[src/rtl/buzzer_tone_gen.sv]
// Square-wave buzzer: selector -> frequency -> half-period (serial divider) and BCD readout (double-dabble).
// Latency: outputs update 33+FREQ_W cycles after a selector capture; upd_o marks the first visible cycle.
// No backpressure: selector changes while busy are held off and picked up in IDLE. Optional BUZZER_MUTE_EN adds mute_i.
module buzzer_tone_gen #(
  parameter int CLK_HZ     = 50000000,
  parameter int F_MIN_HZ   = 100,
  parameter int F_STEP_HZ  = 100,
  parameter int SEL_W      = 4,
  parameter int CNT_W      = 22,
  parameter int BCD_DIGITS = 5,
  localparam int FREQ_W    = $clog2(F_MIN_HZ + (2**SEL_W - 1) * F_STEP_HZ + 1)
) (
  input  logic                      clk_i,
  input  logic                      rst_n_i,
  input  logic [SEL_W-1:0]          sel_i,
  input  logic                      en_i,
`ifdef BUZZER_MUTE_EN
  input  logic                      mute_i,
`endif
  output logic                      buzzer_o,
  output logic [CNT_W-1:0]          cmp_freq_o,
  output logic [FREQ_W-1:0]         freq_hz_o,
  output logic [BCD_DIGITS*4-1:0]   freq_bcd_o,
  output logic                      busy_o,
  output logic                      upd_o
);

  localparam int STEP_W = 6;
  localparam int BCD_W  = BCD_DIGITS * 4;

  typedef enum logic [1:0] {IDLE, DIV, BCD, DONE} state_t;

  state_t              state_q, state_d;
  logic                init_pend_q, init_pend_d;
  logic [SEL_W-1:0]    last_sel_q, last_sel_d;
  logic [FREQ_W-1:0]   freq_q, freq_d;
  logic [FREQ_W:0]     div_q, div_d;
  logic [31:0]         dvd_q, dvd_d;
  logic [31:0]         rem_q, rem_d;
  logic [STEP_W-1:0]   step_q, step_d;
  logic [FREQ_W-1:0]   bin_q, bin_d;
  logic [BCD_W-1:0]    bcd_q, bcd_d;
  logic [CNT_W-1:0]    cmp_q, cmp_d;
  logic [FREQ_W-1:0]   hz_q, hz_d;
  logic [BCD_W-1:0]    bcdo_q, bcdo_d;
  logic                upd_q, upd_d;
  logic [CNT_W-1:0]    tone_cnt_q, tone_cnt_d;
  logic                buzz_q, buzz_d;

  logic [FREQ_W-1:0]   f_calc;
  logic [32:0]         rem_sh;
  logic [31:0]         rem_sub;
  logic                rem_ge;
  logic [BCD_W-1:0]    bcd_adj;
  logic [CNT_W-1:0]    quo_sat;

  // Target frequency for the current selector, truncated to FREQ_W bits.
  always_comb begin
    f_calc = FREQ_W'(F_MIN_HZ) + FREQ_W'(F_STEP_HZ) * FREQ_W'(sel_i);
  end

  // One restoring-division step and one double-dabble step, plus quotient saturation.
  always_comb begin
    rem_sh  = {rem_q, dvd_q[31]};
    rem_ge  = (rem_sh >= 33'(div_q));
    rem_sub = rem_sh[31:0] - 32'(div_q);
    bcd_adj = bcd_q;
    for (int i = 0; i < BCD_DIGITS; i++) begin
      if (bcd_q[i*4 +: 4] >= 4'd5) begin
        bcd_adj[i*4 +: 4] = bcd_q[i*4 +: 4] + 4'd3;
      end
    end
    // The divider keeps its quotient in the dividend register once all 32 bits are shifted.
    if (|(dvd_q >> CNT_W)) begin
      quo_sat = '1;
    end else begin
      quo_sat = dvd_q[CNT_W-1:0];
    end
  end

  // Control FSM: capture, 32 divide steps, FREQ_W BCD steps, atomic output load.
  always_comb begin
    state_d     = state_q;
    init_pend_d = init_pend_q;
    last_sel_d  = last_sel_q;
    freq_d      = freq_q;
    div_d       = div_q;
    dvd_d       = dvd_q;
    rem_d       = rem_q;
    step_d      = step_q;
    bin_d       = bin_q;
    bcd_d       = bcd_q;
    cmp_d       = cmp_q;
    hz_d        = hz_q;
    bcdo_d      = bcdo_q;
    upd_d       = 1'b0;
    unique case (state_q)
      IDLE: begin
        if (init_pend_q || (sel_i != last_sel_q)) begin
          state_d     = DIV;
          init_pend_d = 1'b0;
          last_sel_d  = sel_i;
          freq_d      = f_calc;
          div_d       = {f_calc, 1'b0};
          dvd_d       = 32'(CLK_HZ);
          rem_d       = '0;
          step_d      = '0;
          bin_d       = f_calc;
          bcd_d       = '0;
        end
      end
      DIV: begin
        rem_d  = rem_ge ? rem_sub : rem_sh[31:0];
        dvd_d  = {dvd_q[30:0], rem_ge};
        step_d = step_q + STEP_W'(1);
        if (step_q == STEP_W'(31)) begin
          state_d = BCD;
          step_d  = '0;
        end
      end
      BCD: begin
        bcd_d  = (bcd_adj << 1) | BCD_W'(bin_q[FREQ_W-1]);
        bin_d  = bin_q << 1;
        step_d = step_q + STEP_W'(1);
        if (step_q == STEP_W'(FREQ_W - 1)) begin
          state_d = DONE;
          step_d  = '0;
        end
      end
      DONE: begin
        cmp_d   = quo_sat;
        hz_d    = freq_q;
        bcdo_d  = bcd_q;
        upd_d   = 1'b1;
        state_d = IDLE;
      end
      default: state_d = IDLE;
    endcase
  end

  // Tone counter: wraps at cmp-1 and toggles the drive; restarts in phase with each update.
  always_comb begin
    tone_cnt_d = tone_cnt_q;
    buzz_d     = buzz_q;
    if (state_q == DONE) begin
      tone_cnt_d = '0;
      buzz_d     = 1'b0;
    end else if (!en_i || (cmp_q == '0)) begin
      tone_cnt_d = '0;
      buzz_d     = 1'b0;
    end else if (tone_cnt_q == (cmp_q - CNT_W'(1))) begin
      tone_cnt_d = '0;
      buzz_d     = ~buzz_q;
    end else begin
      tone_cnt_d = tone_cnt_q + CNT_W'(1);
    end
  end

  // State and datapath registers; reset abandons any computation in flight.
  always_ff @(posedge clk_i or negedge rst_n_i) begin
    if (!rst_n_i) begin
      state_q     <= IDLE;
      init_pend_q <= 1'b1;
      last_sel_q  <= '0;
      freq_q      <= '0;
      div_q       <= '0;
      dvd_q       <= '0;
      rem_q       <= '0;
      step_q      <= '0;
      bin_q       <= '0;
      bcd_q       <= '0;
      cmp_q       <= '0;
      hz_q        <= '0;
      bcdo_q      <= '0;
      upd_q       <= 1'b0;
      tone_cnt_q  <= '0;
      buzz_q      <= 1'b0;
    end else begin
      state_q     <= state_d;
      init_pend_q <= init_pend_d;
      last_sel_q  <= last_sel_d;
      freq_q      <= freq_d;
      div_q       <= div_d;
      dvd_q       <= dvd_d;
      rem_q       <= rem_d;
      step_q      <= step_d;
      bin_q       <= bin_d;
      bcd_q       <= bcd_d;
      cmp_q       <= cmp_d;
      hz_q        <= hz_d;
      bcdo_q      <= bcdo_d;
      upd_q       <= upd_d;
      tone_cnt_q  <= tone_cnt_d;
      buzz_q      <= buzz_d;
    end
  end

  assign cmp_freq_o = cmp_q;
  assign freq_hz_o  = hz_q;
  assign freq_bcd_o = bcdo_q;
  assign upd_o      = upd_q;
  assign busy_o     = (state_q == DIV) || (state_q == BCD);

`ifdef BUZZER_MUTE_EN
  // Mute only gates the pin; the counter phase keeps running underneath.
  assign buzzer_o = buzz_q & ~mute_i;
`else
  assign buzzer_o = buzz_q;
`endif

endmodule

[config.mk]
export PLATFORM = ihp-sg13g2
export DESIGN_NAME = buzzer_tone_gen
export DESIGN_NICKNAME = d
export VERILOG_FILES = /design/src/rtl/buzzer_tone_gen.sv
export SDC_FILE = /design/constraint.sdc
export NUM_CORES = 1
export LEC_CHECK = 0
export BUFFER_PORTS_ARGS = -buffer_cell sg13g2_buf_2
export CAP_MARGIN = 20
export CORE_MARGIN = 25
export CORE_UTILIZATION = 45
export CTS_CLUSTER_SIZE = 6
export DETAILED_ROUTE_END_ITERATION = 8
export HOLD_SLACK_MARGIN = 0.12
export PLACE_DENSITY = 0.66
export SETUP_SLACK_MARGIN = 0.02
export SLEW_MARGIN = 20
export SYNTH_ARGS = -nofsm -noshare
export SYNTH_HDL_FRONTEND = slang
export SYNTH_SLANG_ARGS = --single-unit
export TNS_END_PERCENT = 1
[constraint.sdc]
create_clock -name clk_i -period 2.1 [get_ports clk_i]
set_input_delay 0.21 -clock clk_i [delete_from_list [all_inputs] [get_ports clk_i]]
set_output_delay 0.21 -clock clk_i [all_outputs]
set_load 0.01 [all_outputs]
## Yosys cells after proc, flatten, opt, wreduce, memory -nomap -nowiden

Index checks and enable logic that the tools add are counted.

| cells by class | value |
|---|---|
| eq/ne operators | 10 |
| add/sub/neg operators | 10 |
| multiply operators | 1 |
| magnitude comparators | 6 |
| bitwise operators | 2 |
| mux-type cells | 30 |
| reduce and logical (&&, ||, !) cells | 16 |

Operators with widths:

| operator | count |
|---|---|
| 32-bit case mux with 2 select lines | 2 |
| 32-bit 2-to-1 mux | 3 |
| 22-bit 2-to-1 mux | 4 |
| 20-bit case mux with 2 select lines | 1 |
| 33-bit by 12-bit >= comparator with 1-bit output | 1 |
| 32-bit by 12-bit subtractor with 32-bit output | 1 |
| 22-bit by 1-bit adder with 22-bit output (second input constant) | 1 |
| 22-bit == test | 1 |
| 22-bit logical NOT | 1 |
| 11-bit case mux with 2 select lines | 1 |
| 22-bit by 1-bit subtractor with 22-bit output (second input constant) | 1 |
| 4-bit by 3-bit >= comparator with 1-bit output (second input constant) | 5 |
| 20-bit 2-to-1 mux | 1 |
| 20-bit by 1-bit OR with 20-bit output | 1 |
| 6-bit 2-to-1 mux | 3 |
| 6-bit case mux with 3 select lines | 1 |
| 4-bit by 2-bit adder with 4-bit output (second input constant) | 4 |
| 4-bit 2-to-1 mux | 4 |
| 7-bit by 11-bit adder with 11-bit output (first input constant) | 1 |
| 11-bit 2-to-1 mux | 1 |
| 10-bit OR reduction | 1 |
| 5-bit by 4-bit multiplier with 9-bit output (first input constant) | 1 |
| 2-bit case mux with 4 select lines | 1 |
| 2-bit AND reduction | 4 |
| 18 further kinds | 30 |

| storage, ports and cells | value |
|---|---|
| logic and storage cells | 90 |
| input bits | 7 |
| output and inout port bits | 56 |
| register bits after elaboration | 196 |

## Logic depth before layout (Yosys ltp)

Gate-level depths: netlist (run 1).

| depth | value |
|---|---|
| word-level depth | 5 |
| gate-level depth with buffers | 12 |
| depth with buffers taken out | 7 |

## Least setup slack after synthesis (run 1)

Ideal clock, no wire load.

| timing path | value |
|---|---|
| path kind | reg-to-reg |
| start | register cmp_q[1] (netlist: cmp_freq_o[1]) |
| end | register buzz_q (netlist: buzzer_o) |
| required time | 1978 ps |
| path buffers | 1 |
| clock period less this slack | 1772 ps |
| cell stages (with the launch flop) | 9 |
| arrival | 1651 ps |
| slack | 328 ps |
| library setup time | 122 ps |
| path through | dfrbpq_1 -> nor4_2 -> nand4_1 -> buf_4 -> or4_1 -> nand4_1 -> nand4_1 -> nor4_2 -> mux2_1 |

| on the way | value |
|---|---|
| cells in the longest elaborated chain, start to end | 4 |
| elaborated cells between the ends (all ways) | 7 |
| those cells by class | add/sub: 1; eq/ne: 1; mux: 2; reduce/logical: 3 |

RTL lines:

| what | line | source |
|---|---|---|
| from (decl) | 43 | `logic [CNT_W-1:0] cmp_q, cmp_d;` |
| from (signal assigned) | 189 | `cmp_q <= cmp_d;` |
| branches (longest 4 deep; another with 22-bit by 1-bit subtractor with 22-bit output) | -- |  |
| to (signal assigned) | 194 | `buzz_q <= buzz_d;` |
| to (decl) | 48 | `logic buzz_q, buzz_d;` |

Several ways; the timed one is not identified.
A chain may end at the register's enable or synchronous reset.

## Final worst setup path (run 1)

| timing path | value |
|---|---|
| start | register cmp_q[3] (netlist: cmp_freq_o[3]) |
| end | register tone_cnt_q[1] |

| on the way | value |
|---|---|
| cells in the longest elaborated chain, start to end | 5 |
| elaborated cells between the ends (all ways) | 7 |
| those cells by class | add/sub: 1; eq/ne: 1; mux: 3; reduce/logical: 2 |

RTL lines:

| what | line | source |
|---|---|---|
| 22-bit by 1-bit subtractor with 22-bit output | 151 | `end else if (tone_cnt_q == (cmp_q - CNT_W'(1))) begin` |
| 22-bit == test | 151 |  |
| 22-bit 2-to-1 mux | 151 |  |
| 22-bit 2-to-1 mux * | 148 | `end else if (!en_i \|\| (cmp_q == '0)) begin` |
| 22-bit 2-to-1 mux * | 145 | `if (state_q == DONE) begin` |
| net tone_cnt_d[1] | 47 | `logic [CNT_W-1:0] tone_cnt_q, tone_cnt_d;` |
| to (signal assigned) | 193 | `tone_cnt_q <= tone_cnt_d;` |
| to (decl) | 47 |  |

The timed path passes the listed nets; every way through them passes the cells marked *.

==> results.md, run 1 <==
- Core Area: 39,400 um2
- Grt total ovfl: 0
- Worst Path Arrival: 2170 ps
- Clock Tree Buf Depth: 3
- Pre-CTS setup slack: 109 ps
- Clock sink total: 190
- Startpoint Class: flip-flop
- Worst EP required: 2350 ps
- CP max FO: 8
- GRT Overall Usage: 6.62%
- Fillers: 2,216
- Critical Path Max Stage Delay: 250 ps
- Initial antenna violation count: 0
- Worst slew margin: 82.3%
- I/O Buffers: 60
- Setup crit end kind: flip-flop
- Origin of the worst setup path: cmp_freq_o[3]
- Number of routed nets with antenna violations: 0
- Initial DRC count: 323
- Antenna diodes: 0
- Wirelength per Cell: 25.1 um
- Slowest-stage cell, CP: nor4_2
- Crit Reg-Reg Endpoint: tone_cnt_q[1]
- Max-cap violations: 0
- R2r setup slk: 180 ps
- Drc violations: 0
- Most frequent cells in the layout: dfrbpq_1 (190), inv_1 (98), nand2_1 (96)
- Slew of the pin with the lowest slew margin: 443 ps
- Post-synth top flop: dfrbpq_1
- I/O pins: 63
- Clock slew at reported path FFs: 30 ps
- Worst skew pair latency: 370 ps
- Synth Cell Area: 18,200 um2
- Most common cell after layout, fill and taps aside: dfrbpq_1
- Metal4 routed WL: 401 um
- WL Metal2: 16.9 mm
- Peak VDD IR: 8.59 mV
- Post-Syn Area per Cell: 16.4 um2
- Distinct cells, synth: 32
- CP Class: reg -> reg
- Area added between synthesis and finish: 12.5%
- Initial core utilization: 46.2%
- Via/cell ratio: 6.29
- RSZ-0062 raised after global routing: false
- Register area share after synthesis: 51.1%
- Die W: 251 um
- Final worst slack: 177 ps
- Die area: 63,100 um2
- Final Critical Period: 1920 ps
- Pwr Density: 551 nW/um2
- Final Max Tran Viols: 0
- Max-fanout violation count: 1
- FF-to-FF path depth: 10
- Leakage: 1.30 uW
- Drt total wl: 31.2 mm
- Post-Syn Instances: 1,110
- Metal3 wire length: 13.9 mm
- Top delay family on crit path: simple AND/OR/NAND/NOR gates
- Tapcells: 0
- TritonCTS Buffers: 49
- Num rows: 52
- HP Class: in -> reg
- Final hold slack: 179 ps
- Setup tns final: 0 ps
- Vias in the first global route: 8,059
- Crit path buf inv count: 3
- DRT Pass-1 Iters: 4
- CTS tree: done
- Largest net degree at the start of global routing: 17
- Final nets: 1,250
- Period utilization: 91.6%
- Synthesis-stage register bit count: 190
- R2R Path Start: cmp_freq_o[3]
- Maximum clock rate: 0.520 GHz
- Clk_skew: 6.65 ps
- Global-route wire length before repair: 50.4 mm
- Failing checks: max-fanout violations
- Die Y-Extent: 251 um
- WP depth: 10
- Clock root cell: buf_8
- H-tree depth: 5
- Worst setup path end: tone_cnt_q[1]
- Final setup fails: 0
- DR vias: 7,814
- Status: complete, but fails checks
- Final hold vios: 0
- Yosys warns: 1
- GPL Wtd Cong: 0.467
- Crit-path cells: nor4_2 -> nand4_1 -> buf_1 -> or3_1 -> a21oi_1 -> nand4_1 -> nor4_2 -> buf_4 -> buf_4 -> nor3_1
- Dpl hpwl: 23.5 mm
- Share of cells above drive strength 1: 12.4%
layout make-up:
class                   instances  area (um2)  area share (%)
clock buffers                  49        1500            7.34
clock inverters                 2        10.9          0.0531
repair buffers                174        1470            7.15
multi-input cells             730        7670            37.4
inverters                      96         523            2.55
tie cells                       2        14.5          0.0708
flip-flops and latches        190        9310            45.4
metrics by stage:
step	instance area (um2)	utilization [%]	power (uW)	cells
2_1_floorplan	18200	-	7390	1111
3_3_place_gp	18900	48.0	7920	1189
3_5_place_dp	18900	48.0	7970	1189
4_1_cts	20500	51.9	11300	1242
5_1_grt	20500	52.0	11800	1243
6_report	20500	52.0	11300	1243
worst min path at each step:
stage | from | to | slack, ps | cells past startpoint
after floorplan | bin_q[4] | bin_q[4] | 260 | 2
after global placement | bin_q[6] | bin_q[6] | 270 | 2
after detailed placement | bin_q[9] | bin_q[9] | 280 | 2
after CTS | en_i | tone_cnt_q[5] | 160 | 3
after global routing | en_i | tone_cnt_q[5] | 160 | 3
final | en_i | tone_cnt_q[5] | 180 | 3
layer usage:
metal / share of wire, % / global-route usage, % / vias up
Metal4: 1.3 / 0 / 0
Metal3: 45 / 10.9 / 96
Metal5: 0 / 0 / -
Metal1: - / - / 4185
Metal2: 54 / 16.2 / 3533
where the power goes:
part | switching, uW | total, uW | internal, uW
logic | 1070 | 1930 | 857
clock network | 1100 | 3360 | 2260
registers | 349 | 6010 | 5660
sequential cells by signal (all words and copies together), names as in the netlist, 4 cells and up:
signal	flops
last_sel_q	4
bcd_q	20
cmp_freq_o	22
bin_q	9
rem_q	32
freq_bcd_o	20
freq_hz_o	9
tone_cnt_q	22
dvd_q	32
div_q	9
step_q	6
timing repair:
action | in CTS | in global routing
setup buffers | 0 | 1
hold buffers | 2 | 0
endpoints found under the setup margin | 0 | 16
hold endpoints to repair | 3 | 0
gates resized for setup | 0 | 2
cell usage after synthesis (33+ instances only):
| master | number | share of area [%] |
|---|---|---|
| o21ai_1 | 94 | 4.7 |
| nand2_1 | 96 | 3.8 |
| a22oi_1 | 47 | 2.8 |
| a21oi_1 | 59 | 2.9 |
| mux2_1 | 39 | 3.9 |
| dfrbpq_1 | 190 | 51 |
| nor2_1 | 78 | 3.1 |
| inv_1 | 96 | 2.9 |
| xnor2_1 | 47 | 3.7 |
| buf_1 | 86 | 3.4 |
| nor3_1 | 34 | 1.7 |
| nand3_1 | 33 | 1.6 |
kinds of logic (layout without fill, tap and decap cells):
logic type	count (synthesis)	after routing	share of synthesized area, %
flops	190	190	51.1
xor+xnor	76	76	6.05
other cells	1	2	0.0398
mux	39	39	3.88
compound gates	216	216	11.6
buf+inv	189	321	6.83
simple gates	399	399	20.5
tightest hold or removal path, stage by stage:
cell and delay (ps):
buf_2 60, nand3_1 170, nor3_2 80
No activity file was read; power rests on OpenSTA's default activity.
==> run 2: changes to the inputs <==
- GPL_TIMING_DRIVEN: not set -> 0
==> run 2 against run 1 <==
Against the previous run: highest routed layer unchanged; sequential share of layout area down 1.2 points; the run still ends with max-fanout violations unresolved; combinational power grew 11%; final cell count is 5.8% higher; first-iteration DRC count grew 57%; clock power is essentially flat.
==> results.md, run 2 (synthesized netlist as in run 1, its figures left out) <==
- Failing checks: max-fanout violations
- Most frequent cells in the layout: dfrbpq_1 (188), buf_1 (157), inv_1 (97)
- GPL Wtd Cong: 0.470
- Worst slew margin: 87.1%
- Num rows: 52
- Largest net degree at the start of global routing: 17
- Clock slew at reported path FFs: 30 ps
- Number of routed nets with antenna violations: 0
- Startpoint Class: flip-flop
- CP max FO: 8
- Design Area, Final: 21,100 um2
- Final Critical Period: 1980 ps
- Via/cell ratio: 6.30
- TritonCTS Buffers: 49
- H-tree depth: 5
- Logic pwr share: 18.6%
- Final Max Tran Viols: 0
- Vias in the first global route: 8,425
- R2r setup slk: 120 ps
- Fin util: 53.4%
- Slew of the pin with the lowest slew margin: 323 ps
- R2R Path Start: cmp_freq_o[0]
- Area added between synthesis and finish: 15.6%
- Period utilization: 94.1%
- Maximum clock rate: 0.506 GHz
- Grt total ovfl: 0
- Drt total wl: 35.0 mm
- Clock Tree Buf Depth: 3
- DR vias: 8,291
- Antenna diodes: 0
- Clock root cell: buf_8
- Area post-placement: 19,400 um2
- Leakage: 1.27 uW
- Initial core utilization: 46.2%
- I/O pins: 63
- RSZ-0062 raised after global routing: true
- Initial antenna violation count: 0
- Peak VDD IR: 25.1 mV
- Multi-input logic area: 7680 um2
- CP Class: reg -> reg
- Die W: 251 um
- Setup crit end kind: flip-flop
- Max-cap violations: 0
- Final hold slack: 153 ps
- Worst skew pair latency: 380 ps
- Largest regs: dvd_q: 32 flops, rem_q: 32 flops
- GRT Overall Usage: 7.39%
- HP Start: en_i
- Most common cell after layout, fill and taps aside: dfrbpq_1
- Sw frac: 22.8%
- Pwr Density: 545 nW/um2
- Max-fanout violation count: 1
- Core Area: 39,400 um2
- Clock sink total: 190
- DRT Pass-1 Iters: 4
- Status: complete, but fails checks
- Setup tns final: 0 ps
- Die Y-Extent: 251 um
- NetSw: 2620 uW
- Drc violations: 0
- Final setup fails: 0
- Tapcells: 0
- Min-Delay Path Depth: 4
- Dpl hpwl: 26.6 mm
- Final nets: 1,322
- Clk_skew: 16.9 ps
- WHS Endpoint: tone_cnt_q[21]
- Crit Reg-Reg Endpoint: tone_cnt_q[11]
- Internal: 8850 uW
- Initial DRC count: 506
- Clock power share: 29.5%
- Seq. cell area: 9310 um2
- HP Class: in -> reg
- Die area: 63,100 um2
- FF-to-FF path depth: 12
- Final hold vios: 0
- Global-route wire length before repair: 55.5 mm
- Fillers: 2,196
- Worst EP required: 2350 ps
- Wirelength per Cell: 26.6 um
- Worst Path Arrival: 2220 ps
- Share of cells above drive strength 1: 12.9%
- CTS tree: done
- I/O Buffers: 57
- Sequential Power Share: 51.8%
==> run 2: worst max-delay path, cell delays in order (launching register included) <==
cell and delay (ps):
dfrbpq_1 210, nor4_2 180, buf_2 130, nand4_1 120, buf_4 110, buf_2 120, nor3_2 160, nand3_1 110
nand3_1 60, buf_1 130, buf_1 140, buf_1 270, nor3_2 100
==> run 2: per-stage QoR <==
stage               setup WS (ps)  instances  total power [uW]
finish                        124       1315             11500
global route                -9.16       1315             12000
CTS                          22.9       1310             11500
detailed placement           -325       1253              8100
global placement             -743       1168              7970
floorplan                     328       1111              7390
==> run 2: how the worst max path moves through the flow <==
stage / slack, ps / depth (start not counted) / to / from
after detailed placement: -320 / 12 / tone_cnt_q[14] / cmp_freq_o[1]
after CTS: 20 / 14 / rem_q[22] / rem_q[12]
final: 120 / 12 / tone_cnt_q[11] / cmp_freq_o[0]
after floorplan: 330 / 8 / buzzer_o / cmp_freq_o[1]
after global routing: -9 / 13 / rem_q[22] / rem_q[12]
after global placement: -740 / 1 / tone_cnt_q[19] / rst_n_i
==> run 2: timing repair <==
action                                  in CTS  in global routing
pin swaps                                    1                  5
gates resized for setup                     13                 18
hold endpoints to repair                     1                  0
hold buffers                                 1                  0
endpoints found under the setup margin      32                 44
setup buffers                                5                  6
==> run 2: final cells by class <==
cell class	count	share of cell area (%)
sequential	190	44.2
multi-input combinational	730	36.5
clock buffer	49	7.14
timing repair buffer	154	6.14
buffer	92	3.43
inverter	96	2.51
tie	2	0.0689
clock inverter	2	0.0517
==> run 2: power by group through the flow <==
stage	Clock [uW]	Sequential, uW	Combinational (uW)
after floorplan	0	5920	1460
after global placement	0	6000	1970
after detailed placement	0	5980	2120
after CTS	3420	5940	2150
after global routing	3570	6000	2390
final	3390	5950	2140
==> run 2: per-layer routing <==
| metal | GRT usage (%) | part of all wire (%) | up-vias | wire length (um) |
|---|---|---|---|---|
| Metal1 | - | - | 4338 | - |
| Metal2 | 18.8 | 55 | 3791 | 19400 |
| Metal3 | 11.4 | 42 | 162 | 14800 |
| Metal4 | 0.0827 | 2.2 | 0 | 760 |
| Metal5 | 0 | 0 | - | 0 |
